<file path="config.mk">
export PLATFORM = asap7
export DESIGN_NAME = cordic_fix2float
export DESIGN_NICKNAME = d
export VERILOG_FILES = /design/src/rtl/cordic_fix2float.sv
export SDC_FILE = /design/constraint.sdc
export NUM_CORES = 1
export LEC_CHECK = 0
export BUFFER_PORTS_ARGS = -buffer_cell BUFx2_ASAP7_75t_R
export CORE_MARGIN = 1.2
export CORE_UTILIZATION = 55
export CORNER = BC
export CTS_BUF_LIST = BUFx8_ASAP7_75t_R
export DETAILED_ROUTE_END_ITERATION = 10
export GPL_TIMING_DRIVEN = 1
export PLACE_DENSITY = 0.77
export SLEW_MARGIN = 20
export SYNTH_ARGS = -nofsm -noshare
export SYNTH_HDL_FRONTEND = slang
export SYNTH_SLANG_ARGS = --single-unit
</file>
<file path="constraint.sdc">
# times in ps, capacitances in fF
create_clock -name clk -period 260 [get_ports clk]
set_clock_uncertainty 5 [all_clocks]
set_input_delay 52 -clock clk [delete_from_list [all_inputs] [get_ports clk]]
set_output_delay 52 -clock clk [all_outputs]
set_load 10 [all_outputs]
</file>
<file path="src/rtl/cordic_fix2float.sv">
`default_nettype none
// ============================================================================
// Module   : cordic_fix2float
// Brief    : Converts the signed fixed-point CORDIC result into an IEEE-754
//            single-precision word. Three-stage valid/ready pipeline that
//            advances all stages together and accepts one value per cycle.
// Revision : 1.0 - initial release
// ============================================================================
module cordic_fix2float #(
    parameter int FRACS = 20,
    parameter int INTS  = 1,
    parameter int WIDTH = INTS + FRACS + 1
) (
    input  logic             clk,
    input  logic             reset,
    input  logic             clk_en,
    input  logic             in_valid,
    output logic             in_ready,
    input  logic [WIDTH-1:0] in_fixed,
    output logic             out_valid,
    input  logic             out_ready,
    output logic [31:0]      out_float
);

    // Leading-one positions 0..23 always fit in five bits since WIDTH <= 24.
    localparam int c_pos_w    = 5;
    localparam int c_exp_bias = 127;

    logic               w_adv;
    logic               w_sign;
    logic [WIDTH-1:0]   w_mag;
    logic               w_zero;
    logic [c_pos_w-1:0] w_pos;
    logic [7:0]         w_exp;
    logic [23:0]        w_norm;
    logic [31:0]        w_float;

    logic               r_s1_valid;
    logic               r_s1_sign;
    logic [WIDTH-1:0]   r_s1_mag;
    logic               r_s1_zero;

    logic               r_s2_valid;
    logic               r_s2_sign;
    logic [WIDTH-1:0]   r_s2_mag;
    logic               r_s2_zero;
    logic [c_pos_w-1:0] r_s2_pos;

    logic               r_out_valid;
    logic [31:0]        r_out_float;

    // The whole pipeline moves as one unit whenever the output slot is free.
    assign w_adv     = clk_en && (!r_out_valid || out_ready);
    assign in_ready  = w_adv;
    assign out_valid = r_out_valid;
    assign out_float = r_out_float;

    // Stage 1 logic: sign/magnitude split; the most negative input maps to
    // 2^(WIDTH-1), which is still correct when read as unsigned.
    always_comb begin
        w_sign = in_fixed[WIDTH-1];
        w_mag  = w_sign ? -in_fixed : in_fixed;
        w_zero = (in_fixed == '0);
    end

    // Stage 2 logic: priority encoder, the highest set bit wins.
    always_comb begin
        w_pos = '0;
        for (int i = 0; i < WIDTH; i++) begin
            if (r_s1_mag[i]) begin
                w_pos = c_pos_w'(i);
            end
        end
    end

    // Stage 3 logic: bias the exponent, left-align bits below the leading one.
    always_comb begin
        w_exp   = 8'(c_exp_bias + int'(r_s2_pos) - FRACS);
        w_norm  = 24'(r_s2_mag) << (5'd23 - r_s2_pos);
        w_float = r_s2_zero ? 32'h0000_0000 : {r_s2_sign, w_exp, w_norm[22:0]};
    end

    // Pipeline registers: cleared asynchronously, shifted together on advance.
    always_ff @(posedge clk or negedge reset) begin
        if (!reset) begin
            r_s1_valid  <= 1'b0;
            r_s1_sign   <= 1'b0;
            r_s1_mag    <= '0;
            r_s1_zero   <= 1'b0;
            r_s2_valid  <= 1'b0;
            r_s2_sign   <= 1'b0;
            r_s2_mag    <= '0;
            r_s2_zero   <= 1'b0;
            r_s2_pos    <= '0;
            r_out_valid <= 1'b0;
            r_out_float <= 32'h0000_0000;
        end else if (w_adv) begin
            r_s1_valid  <= in_valid;
            r_s1_sign   <= w_sign;
            r_s1_mag    <= w_mag;
            r_s1_zero   <= w_zero;
            r_s2_valid  <= r_s1_valid;
            r_s2_sign   <= r_s1_sign;
            r_s2_mag    <= r_s1_mag;
            r_s2_zero   <= r_s1_zero;
            r_s2_pos    <= w_pos;
            r_out_valid <= r_s2_valid;
            r_out_float <= w_float;
        end
    end

endmodule
`default_nettype wire
</file>
# ---- Word level (Yosys, flattened, before mapping)
# Cells that the tools add are included.
dict set report word_totals {
  input_bits 27
  out_inout_bits 34
  latchBits 0
  n_memories 0
  romBits 0
  regBits 88
  ram_bits 0
}
dict set report classes {
  n_addsub 4
  n_lt_le_gt_ge 0
  n_div 0
  mul 0
  shifts 1
  eq_ne 0
  mux 23
  reduce_logical 4
  n_bitwise 0
}
# cell n
set op_table {}
lappend op_table {{5-bit two-way mux} 20}
lappend op_table {{32-bit two-way mux} 1}
lappend op_table {{22-bit by 5-bit << shifter with 23-bit output} 1}
lappend op_table {{22-bit zero test} 1}
lappend op_table {{22-bit two-way mux} 1}
lappend op_table {{22-bit negator} 1}
lappend op_table {{7-bit by 5-bit adder with 8-bit output, first input constant} 1}
lappend op_table {{8-bit by 5-bit subtractor with 8-bit output, second input constant} 1}
lappend op_table {{5-bit subtractor, first input constant} 1}
lappend op_table {{1-bit logical AND} 1}
lappend op_table {{1-bit zero test} 1}
lappend op_table {{1-bit logical OR} 1}
lappend op_table {{1-bit two-way mux} 1}

# ---- Longest topological paths before layout
# Gate-level depths: netlist (run 1).
dict set report logic_depth {
  ltp_word 21
  mapped_depth 9
  ltp_nobuf 6
}

# ---- Worst setup path after synthesis (run 1)
# OpenSTA, ideal clock, no wires.
dict set report synth_path {
  path_kind {input to register}
  start {in in_fixed[4]}
  end {reg r_s1_zero}
  n_path_buf 1
  arrival_ps 224.7
  stages 7
  slack_ps 15.0
  cell_sequence {OR5x2 > OR4x1 > BUFx6f > OR5x1 > OR2x2 > OR3x1 > OAI21x1}
}
dict set report synth_between {
  elab_chain_cells 1
}
# element line_no
set synth_lines {}
lappend synth_lines {{from (decl)} 19} ;# input logic [WIDTH-1:0] in_fixed,
lappend synth_lines {{22-bit zero test} 63} ;# w_zero = (in_fixed == '0);
lappend synth_lines {{to (signal assigned)} 101} ;# r_s1_zero <= w_zero;
lappend synth_lines {{to (decl)} 41} ;# logic r_s1_zero;
# Every way passes these cells.
# A chain may end at the register's enable or synchronous reset.

# ---- Worst setup path after layout (run 1)
dict set report layout_path {
  start {reg r_s2_pos[0]}
  end {reg r_out_float[22], in the netlist out_float[22]}
}
dict set report layout_between {
  elab_chain_cells 3
}
# element line_no
set layout_lines {}
lappend layout_lines {{from (decl)} 47} ;# logic [c_pos_w-1:0] r_s2_pos;
lappend layout_lines {{from (signal assigned)} 106} ;# r_s2_pos <= w_pos;
lappend layout_lines {{5-bit subtractor} 79} ;# w_norm = 24'(r_s2_mag) << (5'd23 - r_s2_pos);
lappend layout_lines {{22-bit by 5-bit << shifter with 23-bit output} 79}
lappend layout_lines {{32-bit two-way mux} 80} ;# w_float = r_s2_zero ? 32'h0000_0000 : {r_s2_sign, w_exp, w_norm[22:0]};
lappend layout_lines {{to (signal assigned)} 108} ;# r_out_float <= w_float;
lappend layout_lines {{to (decl)} 50} ;# logic [31:0] r_out_float;
# Every way passes these cells.

==> metrics.csv, run 1 <==
stage;metric;value;unit
layout;ratio_of_cells_with_drive_above_1_in_the_final_layout;36.3;%
min_path;min_delay_worst_endpoint;r_s1_valid;
routing;drc_errors;0;
setup_path;element_type_at_the_critical_path_end;register;
layout;multi_input_gate_area;39.1;µm²
routing;number_of_nets_with_antenna_violations_after_detailed_routing;0;
layout;stdcell_area;90.5;µm²
cts;htree_levels;3;
setup_path;timing.reg2reg.worst_path_depth;7;
timing;worst_pin_slew;145;ps
layout;antenna_diode_count;0;
timing;period_share;88.7;%
cts;root_buffer;BUFx8;
layout;fin_nets;733;
placement;final_weighted_congestion_in_routability_driven_placement;0.530;
setup_path;worstPathArrival;262;ps
setup_path;cpPeakStageDelay;49;ps
routing;dr_wl_m4;111;µm
logic_synthesis;synth_cell_type_count;36;
die;die_width;14.3;µm
routing;detailedRoute.firstIterationViolations;112;
setup_path;critical_path.reg2reg.startpoint;r_s2_pos[0];
placement;placedInstanceArea;88.2;µm²
setup_path;crit-reg2reg-capture;out_float[22];
timing;final_max_slew_viol_count;0;
timing;setup_viol;0;
min_path;holdCritStartpoint;in_valid;
pwr;finalPower;2.54;mW
die;design.die.area;206;µm²
cts;cts.repair.resized;0;
timing;max_slew_margin;54.6;%
die;die_height;14.3;µm
setup_path;setup.worst_path.start_class;register;
timing;grt_setup_unrepaired;false;
run_status;outcome;complete, no violations;
logic_synthesis;ys_seq_elements;87;
logic_synthesis;netlist_area;78.5;µm²
die;core_ar;138;µm²
timing;period_minus_slack;231;ps
placement;port_buffers;60;
cts;tritoncts;done;
setup_path;critPathSlowestCell;DFFASRHQNx1;
cts;clock_latency;43;ps
placement;dp.cells;781;
layout;final_cell_count_no_fill;797;
setup_path;timing_worst_setup_path_type;reg2reg;
cts;cts_sinks;87;
layout;final-seq-area;33.0;µm²
layout;area_growth_syn_to_layout;15.3;%
setup_path;worst-path-buf-inv;1;
timing;fin_tns_setup;0;ps
routing;wl_m2;530;µm
pwr;power.density_cell_area;28100;nW/µm²
routing;detail_route.vias_per_cell;6.89;
cts;cts.repair_timing.setup_buffer_count;0;
routing;via_count;5491;
placement;place_ws;4.01;ps
setup_path;worstPathRequired;291;ps
grt;grt_first_pass_wirelength;2.36;mm
logic_synthesis;synth_sequential_area_ratio;42.0;%
die;start_util;56.9;%
pwr;vdd.ir_drop.worst;0.0121;V
die;ioPinCount;61;
routing;route.final.wire_length;1.41;mm
timing;timing.hold.ws;16.4;ps
logic_synthesis;post_synth.cell_area_avg;0.138;µm²
routing;drtPass1Iterations;4;
setup_path;highest_net_fanout_along_the_worst_path;21;
layout;final_core_utilization;65.6;%
grt;track_usage;8.59;%
die;number_of_core_rows;43;
cts;cts_max_path_buffers;2;
min_path;hold-path-cell-count;2;
cts;cts_hold_buffers;0;
routing;drt-wirelength-per-cell;1.77;µm
grt;grt_start_max_net_pins;88;
cts;cts_made_buffers;9;
layout;nFillCells;723;
timing;finalHoldViolCount;0;
grt;globalRoute.totalOverflow;0;
setup_path;regToRegSetupSlack;29;ps
logic_synthesis;count_of_yosys_warnings_during_synthesis;1;
cts;clkSlewWorstSetupHoldPaths;14;ps
timing;worst_slack;29.3;ps
timing;max_freq;4.33;GHz
min_path;hp-class;in2reg;
routing;wl_m3;733;µm
grt;first_global_vias;4991;
setup_path;timing.critical_path.cells;BUFx6f, NAND2x1, OA211x2, AO21x1, OA222x2, AO32x1, AO222x2;
setup_path;timing.critical_path.max_delay_family;compound AO/OA/AOI/OAI gates;
run;maxCapViolations;0;
placement;post-dp-hpwl;1.10;mm
logic_synthesis;synthesized_instance_count;568;
pwr;p_leak;45.4;nW
## cells by family after synthesis
group / count (synthesis) / synth area share (%)
AO/OA/AOI/OAI: 192 / 28.3
AND/OR/NAND/NOR: 157 / 18.0
buffers and inverters: 114 / 8.17
flip-flops: 87 / 42.0
XOR/XNOR: 17 / 3.47
other: 1 / 0.0557
## cell type report
type                    instances  area share, %
clock inverters                 7          0.870
clock buffers                   9           1.74
tie cells                      87           4.20
well taps                      86           2.77
repair buffers                 82           7.28
multi-input cells             366           43.2
inverters                      73           3.54
flip-flops and latches         87           36.4
## sequential cells by signal (all words and copies together), names as in the netlist, 5 cells and up
register   cells
out_float     31
r_s2_pos       5
r_s1_mag      22
r_s2_mag      22
## per-layer routing
layer / share of wire, % / up-vias / GRT usage [%]
M3: 52 / 282 / 18.3
M1: - / 2157 / -
M7: 0 / - / 0
M4: 7.9 / 37 / 2.22
M6: 0 / 0 / 0
M2: 38 / 3015 / 19.0
M5: 2.4 / 0 / 2.19
## worst register-to-register path, stage delays in order (launching register included)
cell and delay [ps]:
DFFASRHQNx1 49, BUFx6f 22, NAND2x1 16, OA211x2 27
AO21x1 24, OA222x2 28, AO32x1 25, AO222x2 30
## worst max path at each step
stage                      startpoint             to  depth (start not counted)
after CTS                   out_valid       in_ready                          4
after global routing        out_valid       in_ready                          4
after floorplan           in_fixed[4]      r_s1_zero                          7
after detailed placement  in_fixed[4]      r_s1_zero                          7
after global placement    in_fixed[4]      r_s1_zero                          7
final                     r_s2_pos[0]  out_float[22]                          7
## cell usage in the layout (no fill, tap or decap), types with 2 or more instances in the layout
cell / netlist / layout
DFFASRHQNx1: 87 / 87
TIEHIx1: 1 / 87
NAND2x1: 74 / 74
INVx1: 73 / 73
OA21x2: 69 / 69
BUFx2: 35 / 60
OA211x2: 30 / 30
AO21x1: 23 / 23
AND2x2: 20 / 20
BUFx3: 2 / 17
AND3x1: 15 / 15
OR3x1: 14 / 14
AO22x1: 12 / 12
AO32x1: 11 / 11
AOI21x1: 11 / 11
OR2x2: 9 / 9
XNOR2x2: 9 / 9
AO222x2: 9 / 9
BUFx8: 0 / 9
AO221x1: 8 / 8
NOR2x1: 8 / 8
XOR2x2: 8 / 8
OAI21x1: 6 / 6
AOI211x1: 6 / 6
AND4x1: 6 / 6
BUFx6f: 1 / 5
OR4x1: 4 / 4
AOI22x1: 3 / 3
OAI22x1: 3 / 3
OR5x1: 2 / 2
INVx4: 0 / 2
INVx3: 0 / 2
## power breakdown
part	total (mW)	internal (mW)	switching [mW]
logic	1.38	0.588	0.793
clock network	0.360	0.173	0.187
registers	0.804	0.683	0.121
## cell usage after synthesis, drive strengths merged
| master | instances | share of area, % |
|---|---|---|
| AO21 | 23 | 2.6 |
| OAI22 | 3 | 0.56 |
| OA211 | 30 | 4.5 |
| INV | 73 | 4.1 |
| DFFASRHQN | 87 | 42 |
| AOI211 | 6 | 1.3 |
| AO221 | 8 | 1.5 |
| NOR2 | 8 | 0.89 |
| AO32 | 11 | 1.6 |
| OR4 | 4 | 0.52 |
| OR3 | 16 | 1.9 |
| TIEHI | 1 | 0.056 |
| AND4 | 7 | 0.93 |
| AO22 | 12 | 2.0 |
| XNOR2 | 9 | 1.8 |
| OAI21 | 6 | 0.89 |
| OR5 | 3 | 0.46 |
| OA21 | 69 | 9.0 |
| AOI22 | 3 | 0.56 |
| OA222 | 1 | 0.22 |
| AND2 | 20 | 2.2 |
| AO222 | 9 | 2.0 |
| XOR2 | 8 | 1.6 |
| NAND2 | 74 | 8.2 |
| BUF | 41 | 4.1 |
| OR2 | 10 | 1.2 |
| AOI21 | 11 | 1.6 |
| AND3 | 15 | 1.7 |
Note: power is estimated with default switching activity, not from simulation.
==> inputs of run 2 (changes only) <==
--- a/config.mk
+++ b/config.mk
@@ -11,4 +11,5 @@
 export CORNER = BC
 export CTS_BUF_LIST = BUFx8_ASAP7_75t_R
+export CTS_CLUSTER_DIAMETER = 25
 export DETAILED_ROUTE_END_ITERATION = 10
 export GPL_TIMING_DRIVEN = 1
==> constraint.sdc (replaced) <==
# times in ps, capacitances in fF
create_clock -name clk -period 260 [get_ports clk]
set_clock_uncertainty 5 [all_clocks]
set_input_delay 39 -clock clk [delete_from_list [all_inputs] [get_ports clk]]
set_output_delay 39 -clock clk [all_outputs]
set_load 10 [all_outputs]
==> metrics.csv, run 2 (same netlist as run 1, synthesis figures left out) <==
stage;metric;value;unit
run_status;outcome;complete, no violations;
placement;post-dp-hpwl;1.11;mm
timing;setup_viol;0;
min_path;hp-class;in2async;
grt;grt_start_max_net_pins;79;
die;die_width;14.3;µm
die;die_height;14.3;µm
routing;detail_route.vias_per_cell;6.94;
cts;tritoncts;done;
cts;cts_hold_buffers;0;
die;start_util;56.9;%
cts;clkSlewWorstSetupHoldPaths;14;ps
cts;cts.repair.resized;0;
layout;largest_register_ffs;31;
timing;grt_setup_unrepaired;false;
routing;detailedRoute.firstIterationViolations;120;
timing;max_slew_margin;59.0;%
routing;number_of_nets_with_antenna_violations_after_detailed_routing;0;
setup_path;timing_worst_setup_path_type;reg2out;
cts;cts.repair_timing.setup_buffer_count;0;
cts;htree_levels;3;
die;design.die.area;206;µm²
setup_path;crit-reg2reg-capture;out_float[20];
placement;port_buffers;60;
routing;drtPass1Iterations;4;
cts;cts_max_path_buffers;2;
timing;finalHoldViolCount;0;
pwr;finalPower;2.56;mW
setup_path;setup.worst_path.start_class;register;
setup_path;highest_net_fanout_along_the_worst_path;37;
grt;grt_first_pass_wirelength;2.35;mm
setup_path;critPathSlowestCell;DFFASRHQNx1;
grt;globalRoute.totalOverflow;0;
pwr;power.density_cell_area;28300;nW/µm²
cts;cts_made_buffers;9;
layout;ratio_of_cells_with_drive_above_1_in_the_final_layout;36.2;%
layout;area_growth_syn_to_layout;15.1;%
setup_path;timing.critical_path.cells;OAI21x1, INVx2, BUFx6f, BUFx2;
routing;drt-wirelength-per-cell;1.80;µm
timing;worst_pin_slew;131;ps
timing;period_minus_slack;238;ps
setup_path;regToRegSetupSlack;33;ps
setup_path;worst-path-buf-inv;3;
layout;antenna_diode_count;0;
die;core_ar;138;µm²
setup_path;element_type_at_the_critical_path_end;output port;
setup_path;worstPathArrival;194;ps
routing;via_count;5518;
setup_path;worstPathRequired;216;ps
setup_path;timing.critical_path.max_delay_family;buffers and inverters;
grt;track_usage;8.57;%
die;number_of_core_rows;43;
layout;layout.cells.most_common_list;DFFASRHQNx1, TIEHIx1, NAND2x1;
cts;root_buffer;BUFx8;
timing;worst_slack;22.0;ps
setup_path;timing.reg2reg.worst_path_depth;8;
routing;drc_errors;0;
timing;fin_tns_setup;0;ps
layout;fin_nets;731;
die;ioPinCount;61;
pwr;p_leak;45.3;nW
cts;cts_sinks;87;
placement;final_weighted_congestion_in_routability_driven_placement;0.539;
timing;final_max_slew_viol_count;0;
routing;route.final.wire_length;1.43;mm
run;maxCapViolations;0;
pwr;vdd.ir_drop.worst;0.0104;V
setup_path;cpPeakStageDelay;46;ps
grt;first_global_vias;5022;
setup_path;critical_path.reg2reg.startpoint;r_s2_pos[0];
timing;period_share;91.6;%
cts;clock_latency;42;ps
timing;max_freq;4.20;GHz
placement;place_ws;14.7;ps
[run 2: cell count changes in the layout (fill, tap and decap cells not counted), sizes merged]
cell / before / now
BUF: 91 / 89
[run 2: cell type report]
type                       count  area (µm²)
multi-input combinational    366        39.1
tap                           86        2.51
clock inverter                 7       0.875
clock buffer                   9        1.57
fill                         728        47.6
inverter                      73        3.21
sequential                    87        33.0
timing repair buffer          80        6.36
tie                           87        3.81
[run 2: through the flow]
step                      utilization, %  hold WS [ps]  area (µm²)  instances
after global routing                65.5          2.09        90.4        795
final                               65.5          2.19        90.4        795
after global placement              63.7          33.0        87.9        779
after detailed placement            63.7          33.5        87.9        779
after floorplan                        -          17.1        82.3        654
after CTS                           65.5          3.03        90.4        795
[run 2: worst max path at each step]
stage / start / endpoint / cells past startpoint
2_1_floorplan: in_fixed[4] / r_s1_zero / 7
3_3_place_gp: in_fixed[3] / r_s1_zero / 7
3_5_place_dp: in_fixed[3] / r_s1_zero / 7
4_1_cts: out_valid / in_ready / 4
5_1_grt: out_valid / in_ready / 4
6_report: out_valid / in_ready / 4
[run 2: worst register-to-register path, stage by stage (launching register included)]
cell         delay [ps]
DFFASRHQNx1          44
BUFx6f               21
BUFx3                33
NAND2x1              11
OA211x2              26
AO21x1               19
OA21x2               19
AO32x1               23
AO221x1              22
[run 2: report_power, final]
group / total [mW] / internal (mW) / switching [mW]
clock network: 0.376 / 0.176 / 0.200
registers: 0.798 / 0.683 / 0.116
logic: 1.38 / 0.586 / 0.799
[run 2: per-layer routing]
metal	up-vias	wire (µm)	track usage, %	share of wire (%)
M1	2153	-	-	-
M2	3079	554	19.0	39
M3	246	734	18.1	51
M4	38	106	2.18	7.4
M5	2	32	2.39	2.2
M6	0	0	0	0
M7	-	0	0	0
==> inputs of run 3 (changes only) <==
- CORE_UTILIZATION: 55 -> 61
- PLACE_DENSITY: 0.77 -> 0.84
- RECOVER_POWER: not set -> 50
==> metrics.csv, run 3 (same netlist as run 1, synthesis figures left out) <==
stage;metric;value;unit
pwr;vdd.ir_drop.worst;0.0218;V
timing;worst_pin_slew;186;ps
die;die_width;13.7;µm
timing;max_freq;4.33;GHz
placement;post-dp-hpwl;1.14;mm
layout;stdcell_area;89.6;µm²
cts;clkSlewWorstSetupHoldPaths;16;ps
cts;tritoncts;done;
placement;final_weighted_congestion_in_routability_driven_placement;0.549;
routing;via_count;5592;
timing;setup_viol;0;
cts;cts_sinks;87;
layout;final_cell_count_no_fill;788;
cts;htree_levels;3;
layout;nFillCells;666;
grt;grt_start_max_net_pins;79;
grt;globalRoute.totalOverflow;0;
routing;drc_errors;0;
placement;port_buffers;60;
layout;final_core_utilization;71.7;%
setup_path;worstPathArrival;262;ps
layout;largest_register_ffs;31;
timing;timing.hold.ws;4.41;ps
cts;cts.repair.resized;0;
layout;fin_nets;728;
setup_path;cpPeakStageDelay;43;ps
routing;route.final.wire_length;1.47;mm
die;number_of_core_rows;41;
routing;drt-wirelength-per-cell;1.86;µm
timing;grt_setup_unrepaired;false;
routing;detailedRoute.firstIterationViolations;174;
setup_path;worstPathRequired;291;ps
placement;placedInstanceArea;87.7;µm²
die;design.die.area;189;µm²
setup_path;timing.critical_path.cells;BUFx6f, BUFx6f, NAND2x1, OA211x2, AO21x1, OA21x2, AO32x1, AO221x1;
cts;clock_latency;42;ps
timing;max_slew_margin;42.0;%
cts;cts_max_path_buffers;2;
layout;layout.cells.most_common_list;DFFASRHQNx1, TIEHIx1, INVx1, NAND2x1, OA21x2;
timing;fin_tns_setup;0;ps
layout;antenna_diode_count;0;
grt;first_global_vias;5041;
placement;place_ws;20.5;ps
setup_path;setup.worst_path.start_class;register;
setup_path;timing_worst_setup_path_type;reg2reg;
run_status;outcome;complete, no violations;
die;start_util;62.8;%
layout;area_growth_syn_to_layout;14.1;%
timing;final_max_slew_viol_count;0;
timing;period_share;88.8;%
timing;finalHoldViolCount;0;
routing;number_of_nets_with_antenna_violations_after_detailed_routing;0;
cts;root_buffer;BUFx8;
grt;track_usage;9.55;%
cts;cts.repair_timing.setup_buffer_count;0;
pwr;finalPower;2.54;mW
die;core_ar;125;µm²
setup_path;highest_net_fanout_along_the_worst_path;29;
setup_path;critical_path.most_common_cell;BUFx6f;
setup_path;critPathSlowestCell;DFFASRHQNx1;
placement;dp.cells;772;
pwr;power.density_cell_area;28300;nW/µm²
setup_path;element_type_at_the_critical_path_end;register;
layout;multi_input_gate_area;39.1;µm²
cts;cts_hold_buffers;0;
cts;cts_made_buffers;9;
grt;grt_first_pass_wirelength;2.43;mm
pwr;p_leak;44.8;nW
die;die_height;13.7;µm
die;ioPinCount;61;
layout;ratio_of_cells_with_drive_above_1_in_the_final_layout;35.7;%
setup_path;timing.reg2reg.worst_path_depth;8;
routing;drtPass1Iterations;3;
timing;period_minus_slack;231;ps
min_path;hp-class;in2reg;
layout;final-seq-area;33.0;µm²
run;maxCapViolations;0;
min_path;hold-path-cell-count;2;
routing;detail_route.vias_per_cell;7.10;
timing;worst_slack;29.1;ps
run 3: cell count changes in the layout (fill, tap and decap cells not counted):
cell / before / now
BUFx2: 60 / 62
BUFx3: 16 / 11
CKINVDCx5p33: 1 / 0
INVx1: 72 / 74
INVx2: 1 / 2
INVx3: 1 / 2
INVx5: 3 / 0
run 3: critical path: cells and delay by family (launching register included):
family	cells	cell delay, ps
flops	1	43
buf+inv	2	49
simple gates	1	9
compound gates	5	109
run 3: final cells by class:
type                            count  share of cell area, %
Multi-Input combinational cell    366                   43.6
Sequential cell                    87                   36.8
Timing Repair Buffer               77                   6.77
Tie cell                           87                   4.25
Inverter                           73                   3.57
Tap cell                           82                   2.67
Clock buffer                        9                   1.76
Clock inverter                      7                  0.537
run 3: worst paths after layout:
kind,startpoint,endpoint,slack [ps]
min in group asynchronous,reset,out_float[6],8
max,r_s2_pos[0],out_float[20],29
max in group asynchronous,reset,r_s2_mag[2],152
min reg2reg,r_s1_sign,r_s1_sign,33
min,in_valid,r_s1_valid,4
max reg2reg,r_s2_pos[0],out_float[20],29
run 3: metal layers:
| layer | global-route usage [%] | up-vias | wire (µm) |
|---|---|---|---|
| M3 | 21.0 | 322 | 791 |
| M6 | 0 | 0 | 0 |
| M1 | - | 2147 | - |
| M7 | 0 | - | 0 |
| M4 | 2.34 | 37 | 138 |
| M5 | 2.42 | 0 | 36 |
| M2 | 20.6 | 3086 | 500 |
run 3: power by group:
group / leakage (nW) / switching, mW / total (mW) / internal, mW
logic: 32.9 / 0.801 / 1.38 / 0.584
clock network: 1.68 / 0.182 / 0.350 / 0.168
registers: 10.2 / 0.119 / 0.802 / 0.683
